### src/rtl/ram_arbiter.sv
// ram_arbiter
//   Shares one single-port 256-byte RAM between two requesters (m0, m1).
//   Every access runs IDLE -> ISSUE -> CAPTURE -> ACK -> IDLE. One access
//   completes every four cycles. Works with both combinational-read and
//   registered-read RAMs, because read data is taken one cycle after issue.
//
// Ports
//   clk, rst_n             single rising-edge clock, async active-low reset
//   mX_req                 request, held high by the master until mX_ack
//   mX_we                  write (1) / read (0)
//   mX_addr, mX_wdata      access address and write data
//   mX_ack                 one-cycle completion pulse
//   mX_rdata               read data (write data on writes), held after ack
//   mem_we                 RAM write enable
//   mem_addr, mem_wdata    RAM address and write data
//   mem_rdata              RAM read data
//   busy                   high whenever an access is in flight
//
// Parameters
//   FIXED_PRIO  0: round-robin on contention; 1: m0 always wins

module ram_arbiter #(
  parameter int AW         = 8,
  parameter int DW         = 8,
  parameter int FIXED_PRIO = 0
) (
  input  logic          clk,
  input  logic          rst_n,
  input  logic          m0_req,
  input  logic          m0_we,
  input  logic [AW-1:0] m0_addr,
  input  logic [DW-1:0] m0_wdata,
  output logic          m0_ack,
  output logic [DW-1:0] m0_rdata,
  input  logic          m1_req,
  input  logic          m1_we,
  input  logic [AW-1:0] m1_addr,
  input  logic [DW-1:0] m1_wdata,
  output logic          m1_ack,
  output logic [DW-1:0] m1_rdata,
  output logic          mem_we,
  output logic [AW-1:0] mem_addr,
  output logic [DW-1:0] mem_wdata,
  input  logic [DW-1:0] mem_rdata,
  output logic          busy
);

  typedef enum logic [1:0] {IDLE, ISSUE, CAPTURE, ACK} state_t;

  state_t        state_q, state_d;
  logic          mem_we_q, mem_we_d;
  logic [AW-1:0] mem_addr_q, mem_addr_d;
  logic [DW-1:0] mem_wdata_q, mem_wdata_d;
  logic          m0_ack_q, m0_ack_d;
  logic          m1_ack_q, m1_ack_d;
  logic [DW-1:0] m0_rdata_q, m0_rdata_d;
  logic [DW-1:0] m1_rdata_q, m1_rdata_d;
  logic          owner_q, owner_d;        // 0 = m0 owns the access, 1 = m1
  logic          last_grant_q, last_grant_d;
  logic          busy_q, busy_d;
  logic          pick;

  // Winner selection. On contention, round-robin gives the grant to the
  // master that did not win last time; a lone request always wins.
  always_comb begin
    pick = 1'b0;
    if (m0_req && m1_req) begin
      pick = (FIXED_PRIO != 0) ? 1'b0 : ~last_grant_q;
    end else begin
      pick = ~m0_req;
    end
  end

  // Next-state and output logic. Every register holds its value by default,
  // and each state overrides only what it changes.
  always_comb begin
    state_d      = state_q;
    mem_we_d     = mem_we_q;
    mem_addr_d   = mem_addr_q;
    mem_wdata_d  = mem_wdata_q;
    m0_ack_d     = m0_ack_q;
    m1_ack_d     = m1_ack_q;
    m0_rdata_d   = m0_rdata_q;
    m1_rdata_d   = m1_rdata_q;
    owner_d      = owner_q;
    last_grant_d = last_grant_q;
    unique case (state_q)
      IDLE: begin
        mem_we_d = 1'b0;
        if (m0_req || m1_req) begin
          // Fields are latched here; later changes by the master are ignored.
          state_d      = ISSUE;
          owner_d      = pick;
          last_grant_d = pick;
          mem_we_d     = pick ? m1_we    : m0_we;
          mem_addr_d   = pick ? m1_addr  : m0_addr;
          mem_wdata_d  = pick ? m1_wdata : m0_wdata;
        end
      end
      ISSUE: begin
        // The RAM writes on this closing edge, so mem_we lasts exactly one cycle.
        mem_we_d = 1'b0;
        state_d  = CAPTURE;
      end
      CAPTURE: begin
        state_d = ACK;
        if (owner_q) begin
          m1_rdata_d = mem_rdata;
          m1_ack_d   = 1'b1;
        end else begin
          m0_rdata_d = mem_rdata;
          m0_ack_d   = 1'b1;
        end
      end
      ACK: begin
        m0_ack_d = 1'b0;
        m1_ack_d = 1'b0;
        state_d  = IDLE;
      end
      default: begin
        state_d  = IDLE;
        mem_we_d = 1'b0;
        m0_ack_d = 1'b0;
        m1_ack_d = 1'b0;
      end
    endcase
    busy_d = (state_d != IDLE);
  end

  // State and output registers. last_grant resets to m1 so that m0 wins
  // the first contention after reset.
  always_ff @(posedge clk or negedge rst_n) begin
    if (!rst_n) begin
      state_q      <= IDLE;
      mem_we_q     <= 1'b0;
      mem_addr_q   <= '0;
      mem_wdata_q  <= '0;
      m0_ack_q     <= 1'b0;
      m1_ack_q     <= 1'b0;
      m0_rdata_q   <= '0;
      m1_rdata_q   <= '0;
      owner_q      <= 1'b0;
      last_grant_q <= 1'b1;
      busy_q       <= 1'b0;
    end else begin
      state_q      <= state_d;
      mem_we_q     <= mem_we_d;
      mem_addr_q   <= mem_addr_d;
      mem_wdata_q  <= mem_wdata_d;
      m0_ack_q     <= m0_ack_d;
      m1_ack_q     <= m1_ack_d;
      m0_rdata_q   <= m0_rdata_d;
      m1_rdata_q   <= m1_rdata_d;
      owner_q      <= owner_d;
      last_grant_q <= last_grant_d;
      busy_q       <= busy_d;
    end
  end

  assign mem_we    = mem_we_q;
  assign mem_addr  = mem_addr_q;
  assign mem_wdata = mem_wdata_q;
  assign m0_ack    = m0_ack_q;
  assign m1_ack    = m1_ack_q;
  assign m0_rdata  = m0_rdata_q;
  assign m1_rdata  = m1_rdata_q;
  assign busy      = busy_q;

endmodule

### config.mk
export PLATFORM = asap7
export DESIGN_NAME = ram_arbiter
export DESIGN_NICKNAME = d
export VERILOG_FILES = /design/src/rtl/ram_arbiter.sv
export SDC_FILE = /design/constraint.sdc
export NUM_CORES = 1
export LEC_CHECK = 0
export ABC_CLOCK_PERIOD_IN_PS = 140
export BUFFER_PORTS_ARGS = -buffer_cell BUFx3_ASAP7_75t_R
export CORE_ASPECT_RATIO = 0.8
export CORE_MARGIN = 3
export CORE_UTILIZATION = 36
export CORNER = BC
export CTS_BUF_LIST = BUFx8_ASAP7_75t_R
export CTS_CLUSTER_DIAMETER = 25
export DETAILED_ROUTE_END_ITERATION = 7
export PLACE_DENSITY = 0.69
export RECOVER_POWER = 50
export REMOVE_ABC_BUFFERS = 1
export SYNTH_ARGS = -nofsm -noshare
export SYNTH_HDL_FRONTEND = slang
export SYNTH_SLANG_ARGS = --single-unit
### constraint.sdc
# times in ps, capacitances in fF
create_clock -name clk -period 140 [get_ports clk]
set_input_delay 7 -clock clk [delete_from_list [all_inputs] [get_ports clk]]
set_output_delay 7 -clock clk [all_outputs]
set_load 1 [all_outputs]
* After elaboration in Yosys (flattened, before gate mapping)
Index checks and enable logic that the tools add are counted.
Word-level totals: bits in registers 40, logic and storage cells 42
Cells by class: reductions and logical operators 11, equal/unequal tests 5, mux-type cells 12, bitwise logic cells 3
Operators by type and width (number):
- 8-bit two-way mux | 2
- 2-bit AND reduction | 5
- 2-bit one-hot mux with 4 select lines | 1
- 1-bit one-hot mux with 2 select lines | 3
- 2-bit nonzero test | 3
- 1-bit two-way mux | 5
- 2-bit equality test (second input constant) | 2
- 2-bit inequality test (second input constant) | 2
- 1-bit NOT | 3
- 2-bit by 1-bit equality test with 1-bit output (second input constant) | 1
- 2-bit logical NOT | 1
- 2-bit two-way mux | 1
- 1-bit logical AND | 1
- 1-bit logical OR | 1

* Logic depth before layout (Yosys ltp)
Gate-level depths: netlist of the first run.
word-level depth 5, gate-level depth with buffers 5, mapped depth without buffers 3

* Worst setup path after synthesis of the first run
OpenSTA, ideal clock, no wires.
path type reg-to-reg, start point reg state_q[0], end point reg mem_addr_q[1], in the netlist mem_addr[1], data required time 125.4 ps, buffers on the path 2, period minus slack after synthesis 157.5 ps, path slack -17.5 ps, setup time 14.6 ps, data arrival time 142.8 ps, cell stages (with the launch flop) 6, cell sequence DFFASRHQNx1 OA211x2 BUFx6f BUFx6f OAI21x1 OA22x2
On the way: word-level cells in the longest chain between the ends 2
Ends and longest elaborated chain:
- start: declaration | RTL line 50 | state_t state_q, state_d;
- start signal: assignment | RTL line 146 | state_q <= state_d;
- 2-bit logical NOT | RTL line 87 | unique case (state_q)
- 2-bit AND reduction (no line)
- end signal: assignment | RTL line 148 | mem_addr_q <= mem_addr_d;
- end: declaration | RTL line 52 | logic [AW-1:0] mem_addr_q, mem_addr_d;
No other way between the ends. A chain may end at the register's enable or synchronous reset.

* Worst setup path after layout of the first run
start point reg state_q[0], end point reg mem_addr_q[0], in the netlist mem_addr[0]
Same word-level chain as after synthesis.

==> metrics.csv, run 1 <==
metric,value,unit
drcViolationCount,0,
die_h,14.3,um
die-area,234,um2
rr_worst_depth,4,
instances_no_fill,452,
fin_ws,-2.26,ps
min_path_type,in2reg,
drv_cap,0,
rsz0062_at_grt,yes,
track_usage,0.0486,
violations,negative setup slack,
yosysWarnings,1,
report.final.slew_viol_count,0,
portBuffers,81,
cts_tree,built,
ys_async_sr_fraction,1.00,
insertion_delay,36,ps
ys_seq_area_frac,0.488,
final.setup_skew,1.73,ps
numCtsBuffers,5,
clk_path_buf_depth,2,
timing.rr.end,mem_addr[0],
path_clk_slew,12,ps
max_freq,7.03,GHz
ant_nets,0,
vias,2753,
synth-seq-cells,40,
worst_setup_path_start_kind,register,
netlist_instances,214,
ys_types,24,
drive_above_1_share,0.530,
cp.arrival,165,ps
synth_area,31.1,um2
r2r-start,state_q[0],
core.rowCount,29,
grt_pass1_wl,1.43,mm
dp_hpwl,705,um
nets,439,
endpoint,mem_addr[0],
slew_headroom,0.686,
grt_max_degree,31,
routedWlPerCell,2.11,um
grt_overflow,0,
rrSetupSlack,-2,ps
timing.final.crit_share,1.02,
critPathLaunch,state_q[0],
post-place-ws,-6.50,ps
drt-pass1-iter-count,2,
path_class,reg2reg,
cp_max_fo,8,
p_per_area,56600,mW/mm2
n_antenna_cell,0,
setup_viol,17,
synth_top_area_frac,0.488,
avgSynthCellArea,0.145,um2
worst_pin_slew,100,ps
io_pins,82,
total_power,2.65,mW
area_growth,50.5,%
start_util,0.385,
yosys.area.top_type,DFFASRHQNx1,
min_period,142,ps
htree_levels,2,
cts_sinks,40,
vias_per_cell,6.09,
vdd_drop_max,15.7,mV
synth_ff_type,DFFASRHQNx1,
status,"finished, violations left",
worst_ep_required_time,163,ps
synthTopCellsByCount,"40 x DFFASRHQNx1, 40 x INVx1, 28 x OA21x2",
hold_viol_final,0,
end_kind,register,
dp.cells,395,
netlist_top_cells_area,"DFFASRHQNx1 49%, OA21x2 9.2%, OA22x2 7.5%",
coreArea,80.8,um2
grt_pass1_vias,2702,
cts-root-buf,BUFx8,
chipWidth,16.4,um
p_leak,24.0,nW
place_congestion,0.550,
routed_wl,955,um
drtIter0Drc,43,
[sequential cells by signal (all words and copies together) (netlist names)]
| signal | count |
|---|---|
| mem_wdata | 8 |
| mem_we | 1 |
| m0_rdata | 8 |
| mem_addr | 8 |
| m0_ack | 1 |
| state_q | 2 |
| last_grant_q | 1 |
| m1_ack | 1 |
| owner_q | 1 |
| busy | 1 |
| m1_rdata | 8 |
[layout make-up]
class                           count  area, um2
Clock buffer                        6       1.05
Sequential cell                    40       15.2
Multi-Input combinational cell    117       12.6
Tap cell                           58       1.69
Tie cell                           40       1.75
Timing Repair Buffer              149       12.6
Clock inverter                      2      0.117
Fill cell                         419       34.0
Inverter                           40       1.79
[stage by stage]
step	cell area, um2	setup TNS [ps]	util	hold slack (ps)
after global placement	41.8	-31.9	0.518	18.2
after CTS	46.6	-79.1	0.577	1.27
after detailed placement	41.8	-80.2	0.518	17.7
after floorplan	31.2	-1934	-	-18.8
after global routing	46.8	-81.1	0.579	1.37
final	46.8	-23.1	0.579	1.97
[report_power, final]
part / internal (mW) / switching, mW / leakage (nW)
sequential: 0.766 / 0.0654 / 4.79
clock: 0.198 / 0.151 / 0.978
combinational: 0.789 / 0.678 / 18.2
[logic make-up after synthesis]
group,Yosys count,share of synthesized area
and+or+nand+nor,41,0.124
buffers and inverters,56,0.107
AOI/OAI and AO/OA,75,0.274
DFF,40,0.488
other,1,0.00141
xor gates and xnor gates,1,0.00516
[per-layer routing]
metal  wire (um)  global-route usage
M7             0                   0
M6             0                   0
M5           115              0.0364
M4            84              0.0173
M3           450              0.0958
M2           304              0.0884
[worst max-delay path: stages, from the launching register on]
cell and delay [ps]:
DFFASRHQNx1 43, OA211x2 40, BUFx6f 22, OAI21x1 7, OA22x2 17
[repair_timing]
item / CTS / global route
hold buffers: 48 / 0
gates cloned: 0 / 1
pin swaps: 1 / 2
gates resized for setup: 6 / 6
hold endpoints to repair: 56 / 0
setup endpoints to repair: 34 / 28
setup buffers: 0 / 1
[worst min-delay path by stage]
stage | cells past startpoint | end | from | slack, ps
global route | 4 | owner_q | m1_req | 1
finish | 4 | last_grant_q | m1_req | 2
CTS | 4 | owner_q | m1_req | 1
global placement | 1 | mem_addr[2] | rst_n | 18
detailed placement | 1 | mem_addr[2] | rst_n | 18
floorplan | 0 | last_grant_q | rst_n | -19
[cell usage in the layout (no fill, tap or decap), types with 6 or more instances in the layout]
cell and count:
BUFx3 91, BUFx2 51, DFFASRHQNx1 40, TIEHIx1 40, INVx1 38, OA21x2 28
NAND2x1 17, OAI21x1 16, OA22x2 16, AO21x1 11, OR4x1 9, AND4x1 9
BUFx8 6
Power figures use the tool's default switching activity.
==> run 2, diff against run 1 <==
--- a/config.mk
+++ b/config.mk
@@ -9,14 +9,13 @@
 export BUFFER_PORTS_ARGS = -buffer_cell BUFx3_ASAP7_75t_R
 export CORE_ASPECT_RATIO = 0.8
 export CORE_MARGIN = 3
-export CORE_UTILIZATION = 36
+export CORE_UTILIZATION = 48
 export CORNER = BC
 export CTS_BUF_LIST = BUFx8_ASAP7_75t_R
 export CTS_CLUSTER_DIAMETER = 25
 export DETAILED_ROUTE_END_ITERATION = 7
-export PLACE_DENSITY = 0.69
+export PLACE_DENSITY = 0.86
 export RECOVER_POWER = 50
-export REMOVE_ABC_BUFFERS = 1
 export SYNTH_ARGS = -nofsm -noshare
 export SYNTH_HDL_FRONTEND = slang
 export SYNTH_SLANG_ARGS = --single-unit
==> run 2 against run 1 <==
Against the previous run: the flow finishes with violations (negative hold slack, negative setup slack); via count is 1.2% lower; combinational power hardly changed; clock skew is 0.25 ps lower; worst setup slack worse by 0.76 ps; non-clock buffer count is 3 lower; sequential power hardly changed; clock power is 9.5% lower; final cell count is 2.4% lower; critical path depth stayed put; design area is 0.94% lower; first-iteration DRC count is 16% higher.
==> metrics.csv, run 2 (same netlist as run 1, synthesis figures left out) <==
metric,value,unit,change
crit_path_cell_trace,OA211x2 -> BUFx12f -> OAI21x1 -> OA22x2,,
fill_cells,307,,-27%
report.final.slew_viol_count,0,,unchanged
clk_path_buf_depth,2,,unchanged
worstHoldPathCells,4,,unchanged
track_usage,0.0555,,+0.00696
grt.busiest_layer,M3,,
cp_max_fo,20,,+12
portBuffers,81,,unchanged
grt_max_degree,32,,+3.2%
use_m4,0.0281,,+0.0108
grt_pass1_wl,1.39,mm,-3.3%
dp.cells,387,,-2.0%
timing.final.crit_share,1.02,,+0.00543
cts-root-buf,BUFx8,,
drtIter0Drc,50,,+16%
wl_m3,433,um,-3.8%
crit_slowest_cell,DFFASRHQNx1,,
wirelength_m2,267,um,-12%
io_pins,82,,unchanged
timing.rr.end,mem_wdata[4],,
ant_nets,0,,unchanged
p_per_area,56600,mW/mm2,about the same
cts_tree,built,,
routed_wl,924,um,-3.2%
m2_usage,0.0987,,+0.0103
drt-pass1-iter-count,2,,unchanged
layout_commonest_cell,BUFx3,,
max_freq,6.99,GHz,-0.53%
min_path_type,in2reg,,
nets,436,,-0.68%
grt_overflow,0,,unchanged
worst_ep_required_time,163,ps,about the same
rsz0062_at_grt,yes,,
cts_sinks,40,,unchanged
final_cell_mix,"90 x BUFx3, 48 x BUFx2, 41 x INVx1",,
insertion_delay,36,ps,about the same
routedWlPerCell,2.10,um,-0.83%
hold_viol_final,1,,+1
slew_headroom,0.679,,-0.00745
instances_no_fill,441,,-2.4%
worst_setup_path_start_kind,register,,
worstHoldStart,m0_addr[4],,
numCtsBuffers,5,,unchanged
m4_length,116,um,+38%
cp.arrival,166,ps,about the same
worst_hold_slack,-0.0354,ps,-2.00 ps
path_class,reg2reg,,
drive_above_1_share,0.519,,-0.0113
total_power,2.62,mW,-0.93%
cpPeakStageDelay,42,ps,about the same
hold_end,mem_addr[4],,
rr_worst_depth,4,,unchanged
n_antenna_cell,0,,unchanged
r2r-start,state_q[1],,
setup_viol,10,,-7
p_leak,23.9,nW,-0.39%
dp_hpwl,703,um,-0.40%
path_clk_slew,12,ps,about the same
final.setup_skew,1.48,ps,-0.250 ps
worst_pin_slew,103,ps,+2.39 ps
vias,2719,,-1.2%
rrSetupSlack,-3,ps,about the same
min_period,143,ps,+0.760 ps
fin_tns_setup,-14.9,ps,+8.23 ps
grt.m3_usage,0.107,,+0.0108
drcViolationCount,0,,unchanged
coreArea,60.5,um2,-25%
htree_levels,2,,unchanged
start_util,0.513,,+0.129
status,"finished, violations left",,
area_growth,49.1,%,
final-seq-area,15.2,um2,unchanged
dpl_cell_area,41.7,um2,-0.28%
place_congestion,0.556,,+1.2%
grt_pass1_vias,2599,,-3.8%
violations,"negative hold slack, negative setup slack",,
die_h,13.2,um,-7.8%
chipWidth,15.0,um,-8.5%
vdd_drop_max,15.9,mV,+1.4%
multi_input_area,12.6,um2,unchanged
finalInstanceArea,46.3,um2,-0.94%
die-area,198,um2,-16%
postCtsSetupRepairBufs,0,,unchanged
fin_ws,-3.02,ps,-0.760 ps
vias_per_cell,6.17,,+1.2%
end_kind,register,,
drv_cap,0,,unchanged
core.rowCount,25,,-14%
## run 2: changes by cell type in the layout (fill, tap and decap cells not counted)
cell,before,now
BUFx12f,0,1
BUFx2,51,48
BUFx3,91,90
BUFx8,6,5
INVx1,38,41
INVx2,3,1
## run 2: how the worst max path moves through the flow
stage / startpoint / to / slack, ps / cells past startpoint
floorplan: state_q[0] / mem_addr[1] / -16 / 5
global placement: state_q[1] / m0_rdata[4] / 2 / 4
detailed placement: state_q[1] / m0_rdata[4] / -0.2 / 4
CTS: state_q[1] / mem_wdata[4] / -2 / 4
global route: state_q[1] / mem_wdata[4] / -5 / 4
finish: state_q[1] / mem_wdata[4] / -3 / 4
## run 2: timing repair
action                     CTS  global route
setup endpoints to repair   13            23
hold buffers                46             0
cloned                       0             0
hold endpoints to repair    57             0
pin swaps                    0             2
resized for setup            1             7
## run 2: critical path, delay by kind of cell (launching register included)
kind                   cells  cell delay (ps)
buffers and inverters      1               20
flip-flops                 1               42
AO/OA/AOI/OAI              3               63
## run 2: where the power goes
group          leakage, nW  internal [mW]  switching [mW]
Clock                0.859          0.169           0.147
Sequential            4.79          0.766          0.0671
Combinational         18.2          0.797           0.676
## run 2: metal layers
layer | vias to the layer above | part of all wire
M6 | 0 | 0
M7 | - | 0
M4 | 73 | 0.13
M2 | 1406 | 0.29
M5 | 4 | 0.11
M3 | 206 | 0.47
M1 | 1030 | -
## run 2: layout make-up
| type | instances | area share |
|---|---|---|
| Tap cell | 50 | 0.0315 |
| Multi-Input combinational cell | 117 | 0.271 |
| Timing Repair Buffer | 146 | 0.272 |
| Clock inverter | 3 | 0.00378 |
| Sequential cell | 40 | 0.327 |
| Clock buffer | 5 | 0.0189 |
| Inverter | 40 | 0.0378 |
| Tie cell | 40 | 0.0378 |
## run 2: through the flow
step	utilization	worst slack [ps]
global placement	0.689	1.61
floorplan	-	-15.7
detailed placement	0.689	-0.249
global route	0.766	-5.08
finish	0.766	-3.02
CTS	0.762	-1.54
==> run 3, diff against run 2 <==
--- a/config.mk
+++ b/config.mk
@@ -5,6 +5,7 @@
 export SDC_FILE = /design/constraint.sdc
 export NUM_CORES = 1
 export LEC_CHECK = 0
+export ABC_AREA = 1
 export ABC_CLOCK_PERIOD_IN_PS = 140
 export BUFFER_PORTS_ARGS = -buffer_cell BUFx3_ASAP7_75t_R
 export CORE_ASPECT_RATIO = 0.8
==> run 3 against run 2 <==
Against the previous run: worst setup slack got worse by 7.0 ps; first-iteration DRC count increased by 72%; combinational power increased by 12%; critical path depth increased by 1; design area increased by 9.7%; largest cell class is now buffers; clock skew increased by 1.2 ps; power increased by 8.4%; clock power increased by 8.5%; area after synthesis increased by 0.19%; the flow finishes with violations (negative setup slack).
==> metrics.csv, run 3 <==
metric,value,unit,change
status,"finished, violations left",,
violations,negative setup slack,,
routed_wl,974,um,+5.4%
drtIter0Drc,86,,+72%
core.rowCount,25,,unchanged
die_h,13.2,um,about the same
place_congestion,0.520,,-6.5%
grt_overflow,0,,unchanged
vias,2771,,+1.9%
synth.most_common_cell,OAI21x1,,
routedWlPerCell,1.96,um,-6.7%
crit_slowest_cell,DFFASRHQNx1,,
clockPowerShare,0.120,,about the same
cpPeakStageDelay,57,ps,+15 ps
cp_max_fo,5,,-75%
track_usage,0.0600,,+0.00449
p_int,1.69,mW,-2.5%
synth-seq-cells,40,,unchanged
r2r-start,state_q[1],,
path_class,reg2reg,,
min_path_type,in2reg,,
drv_cap,0,,unchanged
die-area,198,um2,about the same
end_kind,register,,
rrSetupSlack,-10,ps,-7 ps
min_period,150,ps,+7.00 ps
yosysWarnings,1,,unchanged
synth_ff_type,DFFASRHQNx1,,
switching_share,0.406,,+0.0666
drt-pass1-iter-count,4,,+2
worstHoldPathCells,5,,+1
fin_ws,-10.0,ps,-7.00 ps
chipWidth,15.0,um,about the same
endpoint,m1_rdata[5],,
rsz0062_at_grt,yes,,
synth_area,31.1,um2,+0.19%
cts_tree,built,,
netlist_top_cells_area,"DFFASRHQNx1 49%, OAI21x1 26%, INVx1 6.7%",,
nets,493,,+13%
avgSynthCellArea,0.144,um2,-0.74%
final_cell_mix,"93 x BUFx3, 91 x BUFx2, 69 x OAI21x1",,
drive_above_1_share,0.480,,-0.0393
yosys.area.top_type,DFFASRHQNx1,,
post-place-ws,-11.6,ps,-11.3 ps
worst_setup_path_start_kind,register,,
grt_max_degree,31,,-3.1%
worst_hold_slack,5.16,ps,+5.20 ps
max_freq,6.67,GHz,-4.7%
start_util,0.514,,+0.000959
dp.cells,396,,+2.3%
cts_sinks,40,,unchanged
cp.arrival,173,ps,+7 ps
drcViolationCount,0,,unchanged
vias_per_cell,5.56,,-9.8%
slew_headroom,0.667,,-0.0117
io_pins,82,,unchanged
crit_path_cell_trace,NOR2x2 -> NAND2x2 -> BUFx3 -> NAND2x1 -> OAI21x1,,
hold_viol_final,0,,-1
worst_pin_slew,106,ps,+3.74 ps
vdd_drop_max,17.6,mV,+10%
fin_tns_setup,-147,ps,-133 ps
worst_ep_required_time,163,ps,about the same
grt_pass1_wl,1.49,mm,+7.3%
ant_nets,0,,unchanged
synth_top_area_frac,0.487,,-0.000914
cts-root-buf,BUFx8,,
ys_types,18,,-25%
ys_seq_area_frac,0.487,,-0.000914
layout_commonest_cell,BUFx3,,
instances_no_fill,498,,+13%
final.setup_skew,2.70,ps,+1.21 ps
timing.rr.end,m1_rdata[5],,
area_growth,63.3,%,
report.final.slew_viol_count,0,,unchanged
n_antenna_cell,0,,unchanged
clk_path_buf_depth,2,,unchanged
insertion_delay,37,ps,+2 ps
path_clk_slew,13,ps,about the same
synthTopCellsByCount,"69 x OAI21x1, 48 x INVx1, 40 x DFFASRHQNx1",,
rr_worst_depth,5,,+1
dp_hpwl,662,um,-5.8%
htree_levels,2,,unchanged
critPathLaunch,state_q[1],,
portBuffers,81,,unchanged
numCtsBuffers,5,,unchanged
ys_async_sr_fraction,1.00,,unchanged
setup_viol,33,,+23
p_leak,25.5,nW,+6.9%
grt_pass1_vias,2788,,+7.3%
p_seq_frac,0.300,,-0.018
switchingPower,1.15,mW,+30%
p_per_area,55900,mW/mm2,-1.2%
coreArea,60.5,um2,unchanged
timing.final.crit_share,1.07,,+0.0500
total_power,2.84,mW,+8.4%
netlist_instances,216,,+0.93%
power_frac_comb,0.579,,+0.017
## run 3: worst min path at each step
stage	startpoint	to	slack (ps)
final	mem_rdata[3]	m1_rdata[3]	5
after global routing	m0_addr[3]	mem_addr[3]	6
after CTS	mem_rdata[5]	m1_rdata[5]	5
after detailed placement	rst_n	mem_addr[7]	17
after global placement	rst_n	mem_addr[7]	17
after floorplan	rst_n	last_grant_q	-19
## run 3: critical path: cells and delay by family (launching register included)
kind	cells	cell delay (ps)
DFF	1	57
and+or+nand+nor	3	50
AOI/OAI and AO/OA	1	7
buffers and inverters	1	20
## run 3: area by class of cell
cell class / count / area (um2)
repair buffers: 193 / 16.1
well taps: 50 / 1.46
tie cells: 40 / 1.75
inverters: 49 / 2.20
clock buffers: 5 / 0.875
clock inverters: 3 / 0.262
flip-flops and latches: 40 / 15.2
multi-input cells: 118 / 13.0
fillers: 260 / 9.68
## run 3: per-layer routing
metal / GRT usage / share of wire / wire [um]
M3: 0.123 / 0.48 / 465
M7: 0 / 0 / 0
M5: 0.0389 / 0.10 / 101
M4: 0.0393 / 0.15 / 142
M2: 0.0938 / 0.27 / 263
M6: 0 / 0 / 0
## run 3: cells by family (layout without fill, tap and decap cells)
| family | Yosys count | after routing | synth area share |
|---|---|---|---|
| buffers and inverters | 58 | 250 | 0.107 |
| and+or+nand+nor | 45 | 46 | 0.136 |
| AOI/OAI and AO/OA | 72 | 72 | 0.269 |
| other | 1 | 40 | 0.00141 |
| DFF | 40 | 40 | 0.487 |
## run 3: through the flow
step	instance area (um2)	utilization
after floorplan	33.0	-
after global placement	42.3	0.700
after detailed placement	42.3	0.700
after CTS	50.8	0.839
after global routing	50.8	0.840
final	50.8	0.840
## run 3: timing repair
action / 4_1_cts / 5_1_grt
pin swaps: 13 / 5
endpoints found under the setup margin: 32 / 38
cloned: 2 / 0
setup buffers: 3 / 0
gates resized for setup: 9 / 2
hold buffers: 89 / 0
hold endpoints to repair: 64 / 0
## run 3: power by group through the flow
stage	Clock (mW)	Sequential [mW]	Combinational, mW
after floorplan	0	0.852	1.00
after global placement	0	0.864	1.49
after global routing	0.355	0.864	1.74
final	0.343	0.853	1.65
after detailed placement	0	0.868	1.51
after CTS	0.344	0.854	1.64
